--- config.mk ---
export PLATFORM = asap7
export DESIGN_NAME = alu_exec_stage
export DESIGN_NICKNAME = d
export VERILOG_FILES = /design/src/rtl/alu_exec_stage.sv
export SDC_FILE = /design/constraint.sdc
export NUM_CORES = 1
export LEC_CHECK = 0
export BUFFER_PORTS_ARGS = -buffer_cell BUFx4_ASAP7_75t_R
export CAP_MARGIN = 30
export CORE_ASPECT_RATIO = 1.4
export CORE_MARGIN = 0.75
export CORE_UTILIZATION = 42
export CORNER = TC
export CTS_BUF_LIST = BUFx2_ASAP7_75t_R BUFx4_ASAP7_75t_R BUFx8_ASAP7_75t_R
export DETAILED_ROUTE_END_ITERATION = 7
export REMOVE_ABC_BUFFERS = 1
export SKIP_CTS_REPAIR_TIMING = 1
export SLEW_MARGIN = 20
export SYNTH_ARGS = -nofsm -noshare
export SYNTH_HDL_FRONTEND = slang
export SYNTH_SLANG_ARGS = --single-unit
--- constraint.sdc ---
# times in ps, capacitances in fF
create_clock -name clk -period 580 [get_ports clk]
set_clock_uncertainty 10 [all_clocks]
set_input_delay 29 -clock clk [delete_from_list [all_inputs] [get_ports clk]]
set_output_delay 29 -clock clk [all_outputs]
set_load 0.5 [all_outputs]
--- src/rtl/alu_exec_stage.sv ---
// Single-issue ALU execute stage with valid/ready handshakes on both sides.
// Non-MUL ops finish in one cycle; MUL runs a 16-step shift-add sequence.
module alu_exec_stage #(
  parameter int WIDTH = 16
) (
  input  logic             clk,
  input  logic             rst,
  input  logic             in_valid,
  output logic             in_ready,
  input  logic [2:0]       op,
  input  logic [WIDTH-1:0] opa,
  input  logic [WIDTH-1:0] opb,
  output logic             out_valid,
  input  logic             out_ready,
  output logic [WIDTH-1:0] res_lo,
  output logic [WIDTH-1:0] res_hi,
  output logic [3:0]       flags,
  output logic             illegal
);

  localparam int CNT_W = $clog2(WIDTH);

  localparam logic [1:0] S_IDLE = 2'd0;
  localparam logic [1:0] S_MULT = 2'd1;
  localparam logic [1:0] S_HOLD = 2'd2;

  localparam logic [2:0] OP_ADD = 3'b000;
  localparam logic [2:0] OP_SUB = 3'b001;
  localparam logic [2:0] OP_AND = 3'b010;
  localparam logic [2:0] OP_OR  = 3'b011;
  localparam logic [2:0] OP_XOR = 3'b100;
  localparam logic [2:0] OP_MUL = 3'b101;

  logic [1:0]       state;
  logic [WIDTH-1:0] mcand;
  logic [WIDTH-1:0] acc_hi;
  logic [WIDTH-1:0] acc_lo;
  logic [CNT_W-1:0] cnt;

  logic             accept;
  logic [WIDTH-1:0] add_b;
  logic [WIDTH:0]   sum;
  logic [WIDTH-1:0] alu_lo;
  logic             alu_c;
  logic             alu_v;
  logic             alu_ill;

  logic [WIDTH:0]   step_sum;
  logic [WIDTH-1:0] next_hi;
  logic [WIDTH-1:0] next_lo;

  assign out_valid = (state == S_HOLD);
  assign in_ready  = (state == S_IDLE) || ((state == S_HOLD) && out_ready);
  assign accept    = in_valid && in_ready;

  // SUB reuses the adder as opa + ~opb + 1, so carry-out means "no borrow".
  assign add_b = (op == OP_SUB) ? ~opb : opb;
  assign sum   = {1'b0, opa} + {1'b0, add_b} + {{WIDTH{1'b0}}, (op == OP_SUB)};

  // NOTE: every output of a combinational block gets a default first, so no
  // path through the case can leave it unassigned and infer a latch.
  always_comb begin
    alu_lo  = '0;
    alu_c   = 1'b0;
    alu_v   = 1'b0;
    alu_ill = 1'b0;
    case (op)
      OP_ADD, OP_SUB: begin
        alu_lo = sum[WIDTH-1:0];
        alu_c  = sum[WIDTH];
        alu_v  = (opa[WIDTH-1] == add_b[WIDTH-1]) && (sum[WIDTH-1] != opa[WIDTH-1]);
      end
      OP_AND: alu_lo = opa & opb;
      OP_OR:  alu_lo = opa | opb;
      OP_XOR: alu_lo = opa ^ opb;
      OP_MUL: alu_lo = '0;
      default: alu_ill = 1'b1;
    endcase
  end

  // One shift-add step: conditionally add the multiplicand into the high half,
  // then shift the 33-bit {carry, high, low} right by one.
  assign step_sum = {1'b0, acc_hi} + (acc_lo[0] ? {1'b0, mcand} : '0);
  assign next_hi  = step_sum[WIDTH:1];
  assign next_lo  = {step_sum[0], acc_lo[WIDTH-1:1]};

  // NOTE: state registers use non-blocking assignments so every flop samples
  // values from before the edge, independent of statement order.
  always_ff @(posedge clk) begin
    if (rst) begin
      state   <= S_IDLE;
      mcand   <= '0;
      acc_hi  <= '0;
      acc_lo  <= '0;
      cnt     <= '0;
      res_lo  <= '0;
      res_hi  <= '0;
      flags   <= '0;
      illegal <= 1'b0;
    end else begin
      case (state)
        S_IDLE, S_HOLD: begin
          if (accept) begin
            if (op == OP_MUL) begin
              state  <= S_MULT;
              mcand  <= opb;
              acc_hi <= '0;
              acc_lo <= opa;
              cnt    <= '0;
            end else begin
              state   <= S_HOLD;
              res_lo  <= alu_lo;
              res_hi  <= '0;
              flags   <= {alu_lo[WIDTH-1], (alu_lo == '0), alu_c, alu_v};
              illegal <= alu_ill;
            end
          end else if (state == S_HOLD && out_ready) begin
            state <= S_IDLE;
          end
        end
        S_MULT: begin
          acc_hi <= next_hi;
          acc_lo <= next_lo;
          cnt    <= cnt + 1'b1;
          // The last step's result is published directly, saving a cycle.
          if (cnt == CNT_W'(WIDTH - 1)) begin
            state   <= S_HOLD;
            res_lo  <= next_lo;
            res_hi  <= next_hi;
            flags   <= {next_lo[WIDTH-1], ({next_hi, next_lo} == '0), (next_hi != '0), 1'b0};
            illegal <= 1'b0;
          end
        end
        default: state <= S_IDLE;
      endcase
    end
  end

endmodule

After elaboration in Yosys (flattened, before gate mapping)
Index checks and enable logic that the tools add are counted.
{ "word_totals": {"register_bits": 91, "latch_bits": 0, "ramBits": 0, "rom_bits": 0, "inputBits": 39, "output_inout_bits": 39, "word_cells": 85, "mem_count": 0} }
{ "op_classes": {"n_addsub": 4, "n_mul": 0, "n_div": 0, "n_lt_le_gt_ge": 0, "n_eq_ne": 15, "shift": 0, "n_mux": 36, "n_bitwise": 4, "reduce_logical": 17} }
{ "op_table": {"columns": ["operator", "n"], "rows": [
  ["16-bit two-way mux", 12],
  ["16-bit one-hot mux with 2 select lines", 4],
  ["16-bit one-hot mux with 4 select lines", 1],
  ["16-bit by 16-bit adder with 17-bit output", 2],
  ["32-bit logical NOT", 1],
  ["4-bit two-way mux", 5],
  ["17-bit by 1-bit adder with 17-bit output", 1],
  ["16-bit bitwise AND", 1],
  ["16-bit logical NOT", 1],
  ["16-bit inverter", 1],
  ["16-bit OR", 1],
  ["4-bit one-hot mux with 2 select lines", 2],
  ["16-bit nonzero test", 1],
  ["16-bit bitwise XOR", 1],
  ["2-bit two-way mux", 4],
  ["2-bit inequality test (second input constant)", 4],
  ["3-bit by 2-bit == test with 1-bit output (second input constant)", 2],
  ["3-bit == test (second input constant)", 2],
  ["1-bit two-way mux", 6],
  ["3-bit AND reduction", 2],
  ["6-bit OR reduction", 1],
  ["4-bit by 1-bit adder with 4-bit output (second input constant)", 1],
  ["4-bit == test (second input constant)", 1],
  ["2-bit one-hot mux with 2 select lines", 1],
  ["other kinds (15)", 18]
]} }

Depth between registers and ports, before layout
Gate-level depths: netlist of the first run.
{ "logic_depth": {"depth_word": 10, "ltp_mapped": 17, "depth_no_buf": 14} }

Least setup slack after synthesis of the first run
No wires, ideal clock.
{ "synth_timing": {"kind": "reg-to-reg", "from": "register acc_lo[0]", "to": "register flags[2]", "setup_time_ps": 20.0, "arrival_ps": 611.5, "required_time_ps": 550.0, "setup_slack_ps": -61.5, "stages_incl_launch_ff": 18, "n_path_buf": 4, "period_less_slack_ps": 641.5, "path_cell_list": "DFFHQNx1 BUFx6f BUFx3 BUFx3 BUFx2 NOR2x1 FAx1 OA21x2 OR3x1 AO33x2 AO32x1 AO221x2 XOR2x2 AND5x2 AND4x1 AND5x1 AND4x1 OA31x2"} }
{ "synth_between": {"elab_chain_len": 5} }
{ "synth_rtl": {"columns": ["item", "line", "rtl"], "rows": [
  ["start: declaration", "37", "logic [WIDTH-1:0] acc_lo;"],
  ["start signal: assignment", "108", "acc_lo <= opa;"],
  ["start signal: assignment", "123", "acc_lo <= next_lo;"],
  ["16-bit two-way mux", "83", "assign step_sum = {1'b0, acc_hi} + (acc_lo[0] ? {1'b0, mcand} : '0);"],
  ["16-bit by 16-bit adder with 17-bit output", "83", null],
  ["32-bit logical NOT", "130", "flags <= {next_lo[WIDTH-1], ({next_hi, next_lo} == '0), (next_hi != '0), 1'b0};"],
  ["4-bit two-way mux", "126", "if (cnt == CNT_W'(WIDTH - 1)) begin"],
  ["4-bit one-hot mux with 2 select lines", "101", "case (state)"],
  ["end signal: assignment", "114", "flags <= {alu_lo[WIDTH-1], (alu_lo == '0), alu_c, alu_v};"],
  ["end signal: assignment", "130", null],
  ["end: declaration", "17", "output logic [3:0] flags,"]
]} }
Every way passes these cells. The select of a mux whose other input is x is not followed.
A chain may end at the register's enable or synchronous reset.

Final worst setup path of the first run
Ends and elaborated chain as after synthesis.

==> results of run 1 <==
==> worst max-delay path by stage <==
stage / slack, ps / cells after the start / to / start
detailed placement: 6 / 14 / flags[2] / acc_lo[0]
finish: 13 / 15 / flags[2] / acc_lo[0]
global placement: 8 / 14 / flags[2] / acc_lo[0]
global route: -0.6 / 15 / flags[2] / acc_lo[0]
CTS: 6 / 14 / flags[2] / acc_lo[0]
floorplan: -148 / 14 / flags[2] / acc_lo[0]
==> worst max-delay path, cell delays in order (launching register included) <==
cell and delay [ps]:
DFFHQNx2 64, OR3x1 37, INVx2 12, FAx1 29, OA21x2 31, OR3x1 31
AO33x2 46, AO32x1 36, AO221x2 44, BUFx3 24, OR4x2 44, AND3x2 21
XOR2x1 16, AND5x2 46, AND4x1 35, OA31x2 27
==> layout make-up <==
cell class                 instances  area [µm²]  share of cell area
multi-input combinational        713        79.6               0.625
sequential                        90        26.3               0.206
timing repair buffer             125        11.8              0.0927
tap                              144        4.20              0.0330
inverter                          84        3.70              0.0291
clock buffer                       9       0.919             0.00721
clock inverter                     7       0.846             0.00664
==> cells in the final DEF, fill, tap and decap left out, types with 24 or more instances in the layout <==
master	instances
NAND2x1	48
MAJx2	24
XNOR2x2	61
BUFx4	86
DFFHQNx1	89
AND2x2	54
INVx1	82
AND3x1	37
AO21x1	80
OR3x1	60
NOR2x1	41
OA21x2	58
BUFx3	26
OR2x2	27
OA211x2	50
==> registers in the layout (all words and copies together) (netlist names) <==
signal   count
state        2
mcand       16
flags        4
res_hi      16
illegal      1
acc_lo      16
res_lo      15
acc_hi      16
cnt          4
==> through the flow <==
stage,utilization,total power [W],area (µm²)
floorplan,-,0.000323,109
global placement,0.454,0.000366,124
finish,0.467,0.000467,127
detailed placement,0.454,0.000366,124
CTS,0.460,0.000466,126
global route,0.467,0.000481,127
==> per-layer routing <==
metal | up-vias | global-route usage | share of wire
M6 | 0 | 0 | 0
M1 | 3515 | - | -
M5 | 0 | 0.0274 | 0.024
M3 | 356 | 0.214 | 0.55
M7 | - | 0 | 0
M4 | 58 | 0.0115 | 0.048
M2 | 4981 | 0.203 | 0.38
==> power groups by stage <==
| stage | registers (W) | clock network, W | logic [W] |
|---|---|---|---|
| 6_report | 0.000199 | 0.000107 | 0.000162 |
| 5_1_grt | 0.000199 | 0.000113 | 0.000169 |
| 4_1_cts | 0.000199 | 0.000108 | 0.000160 |
| 3_5_place_dp | 0.000207 | 0 | 0.000159 |
| 3_3_place_gp | 0.000207 | 0 | 0.000159 |
| 2_1_floorplan | 0.000209 | 0 | 0.000115 |
==> cell families after synthesis <==
family	Yosys count	share of synthesized area
and+or+nand+nor	315	0.251
AOI/OAI and AO/OA	295	0.295
buffers and inverters	171	0.0917
xor gates and xnor gates	77	0.107
DFF	90	0.226
adders and majority gates	26	0.0306
==> results.py, run 1 <==
metrics = {
    "sta": {
        "setup_tns_ps": 0,
        "setup_ws_ps": 12.7,
        "setup_viol": 0,
        "slew_headroom": 0.321,
        "min_period_ps": 567,
        "finalCritPeriodShare": 0.978,
        "slew_violations": 0,
        "hold_ws_ps": 1.20,
        "tightestPinTransition_ps": 217,
        "hold_violations": 0,
        "fmax_mhz": 1760,
    },
    "logic_synthesis": {
        "avgSynthCellArea_um2": 0.119,
        "ys_warn_count": 1,
        "netlist_area_um2": 116,
        "syn_inst": 974,
        "synth_area_leaders": "DFFHQNx1, XNOR2x2, AO21x1",
        "synth_flop_cell": "DFFHQNx1",
        "post-synth-top-count-cell": "DFFHQNx1",
        "async_flop_share": 0,
        "yosysSeqAreaShare": 0.226,
        "yosysTopAreaCell": "DFFHQNx1",
        "synth_top_area_share": 0.226,
        "ys_types": 50,
        "synth_seq_cells": 90,
        "synth_common_cells": "DFFHQNx1, INVx1, AO21x1",
    },
    "setup_path": {
        "reg2regPathDepth": 15,
        "crit_type": "reg -> reg",
        "cp_data_arrival_time_ps": 613,
        "crit_required_ps": 626,
        "start_kind": "flip-flop",
        "r2r_start": "acc_lo[0]",
        "reg2reg_to": "flags[2]",
        "cp_max_fo": 4,
        "end_kind": "flip-flop",
        "ff2ff_setup_slack_ps": 13,
    },
    "cts": {
        "cts_tree": "done",
        "clk_pin_slew_ps": 32,
        "clk-insertion-delay-late_ps": 69,
        "root_buffer": "BUFx4",
        "cts_buffer_depth": 2,
        "htreeDepth": 3,
        "clkSinkCount": 90,
        "cts_made_buffers": 9,
    },
    "floorplanning": {
        "coreArea_um2": 273,
        "rows": 72,
        "ios": 78,
        "die_w_um": 15.6,
        "die_h_um": 21.2,
        "start_util": 0.426,
        "die_area_um2": 330,
    },
    "route": {
        "m2_length_um": 985,
        "wl_m3_mm": 1.45,
        "drtIter0Drc": 158,
        "wl_per_cell_um": 2.24,
        "wl_m4_um": 126,
        "firstDrtPassIters": 3,
        "drc": 0,
        "routed_wl_mm": 2.62,
        "avgViaCountPerCell": 7.60,
        "postRouteAntennaNets": 0,
        "vias": 8910,
    },
    "grt": {
        "overflow": 0,
        "grt_pass1_wl_mm": 4.05,
        "grt_pass1_vias": 7957,
        "grt_max_degree": 63,
        "track_usage": 0.0950,
    },
    "placement": {
        "dpl.hpwl_mm": 1.97,
        "place_ws_ps": 6.38,
        "port_buffers": 77,
        "gp_congestion": 0.555,
        "dp.cells": 1134,
    },
    "pwr": {
        "irDropWorstVdd_mv": 0.977,
        "leakagePower_nw": 119,
        "seq_power_share": 0.425,
        "power.share.switching": 0.336,
        "clkPwrFrac": 0.228,
        "p_int_w": 0.000310,
        "combPwrFrac": 0.347,
        "p_per_area_mw_per_mm2": 3670,
        "switching_power_w": 0.000157,
    },
    "final_layout": {
        "final_cells": 1172,
        "nets": 1064,
        "antennaDiodeCount": 0,
        "fillers": 1431,
        "syn2layout_area_growth_pct": 9.45,
        "layout-drive-gt1-share": 0.446,
    },
    "min_path": {
        "min_path_type": "in -> reg",
        "hold_depth": 4,
        "min_to": "acc_lo[5]",
        "min-delay-start": "opa[5]",
    },
    "outcome": {
        "status": "complete, no violations",
    },
    "job": {
        "timing.max_cap.violations": 0,
    },
}
(Power assumes the default switching activity.)
==> run 2: changes to the inputs <==
--- a/config.mk
+++ b/config.mk
@@ -13,6 +13,7 @@
 export CORNER = TC
 export CTS_BUF_LIST = BUFx2_ASAP7_75t_R BUFx4_ASAP7_75t_R BUFx8_ASAP7_75t_R
 export DETAILED_ROUTE_END_ITERATION = 7
+export RECOVER_POWER = 50
 export REMOVE_ABC_BUFFERS = 1
 export SKIP_CTS_REPAIR_TIMING = 1
 export SLEW_MARGIN = 20
==> results.py, run 2 (same netlist as run 1, synthesis figures left out) <==
metrics = {
    "outcome": {
        "status": "complete, no violations",
    },
    "final_layout": {
        "nets": 1064,
        "syn2layout_area_growth_pct": 9.40,
        "antennaDiodeCount": 0,
        "final_area_um2": 127,
        "layout_commonest_cell": "DFFHQNx1",
        "layout-drive-gt1-share": 0.446,
        "final_cell_mix": "DFFHQNx1, BUFx4, INVx1, AO21x1, XNOR2x2",
    },
    "route": {
        "drtIter0Drc": 163,
        "wl_m4_um": 122,
        "drc": 0,
        "routed_wl_mm": 2.62,
        "wl_m3_mm": 1.45,
        "highest_layer": "M5",
        "wl_per_cell_um": 2.24,
        "firstDrtPassIters": 3,
        "postRouteAntennaNets": 0,
        "m2_length_um": 987,
        "vias": 8877,
        "avgViaCountPerCell": 7.57,
    },
    "floorplanning": {
        "ios": 78,
        "die_w_um": 15.6,
        "rows": 72,
        "die_h_um": 21.2,
        "coreArea_um2": 273,
        "start_util": 0.426,
        "die_area_um2": 330,
    },
    "placement": {
        "place_area_um2": 124,
        "port_buffers": 77,
        "dpl.hpwl_mm": 1.97,
        "gp_congestion": 0.555,
        "place_ws_ps": 6.38,
    },
    "sta": {
        "tightestPinTransition_ps": 224,
        "finalCritPeriodShare": 0.978,
        "setup_ws_ps": 13.0,
        "slew_headroom": 0.299,
        "slew_violations": 0,
        "fmax_mhz": 1760,
        "hold_violations": 0,
        "setup_viol": 0,
        "min_period_ps": 567,
    },
    "pwr": {
        "irDropWorstVdd_mv": 0.977,
        "finalPower_w": 0.000467,
        "leakagePower_nw": 118,
        "p_per_area_mw_per_mm2": 3670,
    },
    "grt": {
        "grt_pass1_vias": 7957,
        "grt_max_degree": 63,
        "grt_pass1_wl_mm": 4.05,
        "overflow": 0,
        "track_usage": 0.0950,
    },
    "setup_path": {
        "cp_data_arrival_time_ps": 613,
        "cp_max_fo": 4,
        "start_kind": "flip-flop",
        "ff2ff_setup_slack_ps": 13,
        "end_kind": "flip-flop",
        "crit_type": "reg -> reg",
        "crit_required_ps": 626,
    },
    "job": {
        "timing.max_cap.violations": 0,
    },
    "cts": {
        "cts_buffer_depth": 2,
        "root_buffer": "BUFx4",
        "cts_made_buffers": 9,
        "clkSinkCount": 90,
        "htreeDepth": 3,
        "clk-insertion-delay-late_ps": 69,
        "clk_pin_slew_ps": 32,
        "cts_tree": "done",
    },
    "min_path": {
        "min_path_type": "in -> reg",
    },
}
run 2: per-layer routing:
layer / up-vias / track usage
M1: 3515 / -
M2: 4974 / 0.203
M3: 330 / 0.214
M4: 58 / 0.0115
M5: 0 / 0.0274
M6: 0 / 0
M7: - / 0
run 2: area by class of cell:
type,count,area (µm²)
Sequential cell,90,26.3
Tap cell,144,4.20
Multi-Input combinational cell,713,79.6
Fill cell,1431,146
Inverter,84,3.70
Clock inverter,7,0.846
Clock buffer,9,0.919
Timing Repair Buffer,125,11.8
run 2: path summary, 6_finish.rpt:
kind              from        end  cells past startpoint
max          acc_lo[0]   flags[2]                     15
min             opa[5]  acc_lo[5]                      4
max reg2reg  acc_lo[0]   flags[2]                     15
min reg2reg   flags[3]   flags[3]                      1
run 2: where the power goes:
part           internal [W]  leakage [nW]  total [W]  switching, W
sequential         0.000193          19.9   0.000199    0.00000568
clock             0.0000346          1.83   0.000107     0.0000720
combinational     0.0000827          96.6   0.000162     0.0000793
run 2: per-stage QoR:
stage | hold slack [ps] | TNS [ps] | util | cells
after floorplan | 13.7 | -555 | - | 887
after global placement | 51.1 | 0 | 0.454 | 1134
after detailed placement | 50.6 | 0 | 0.454 | 1134
after CTS | -19.9 | 0 | 0.460 | 1150
after global routing | 0.561 | -0.575 | 0.466 | 1172
final | 1.09 | 0 | 0.466 | 1172
run 2: critical path, stage by stage (launching register included):
cell and delay (ps):
DFFHQNx2 64, OR3x1 37, INVx2 12, FAx1 29, OA21x2 31, OR3x1 31, AO33x2 46, AO32x1 36
AO221x2 44, BUFx3 24, OR4x2 44, AND3x2 21, XOR2x1 16, AND5x2 46, AND4x1 35, OA31x2 27
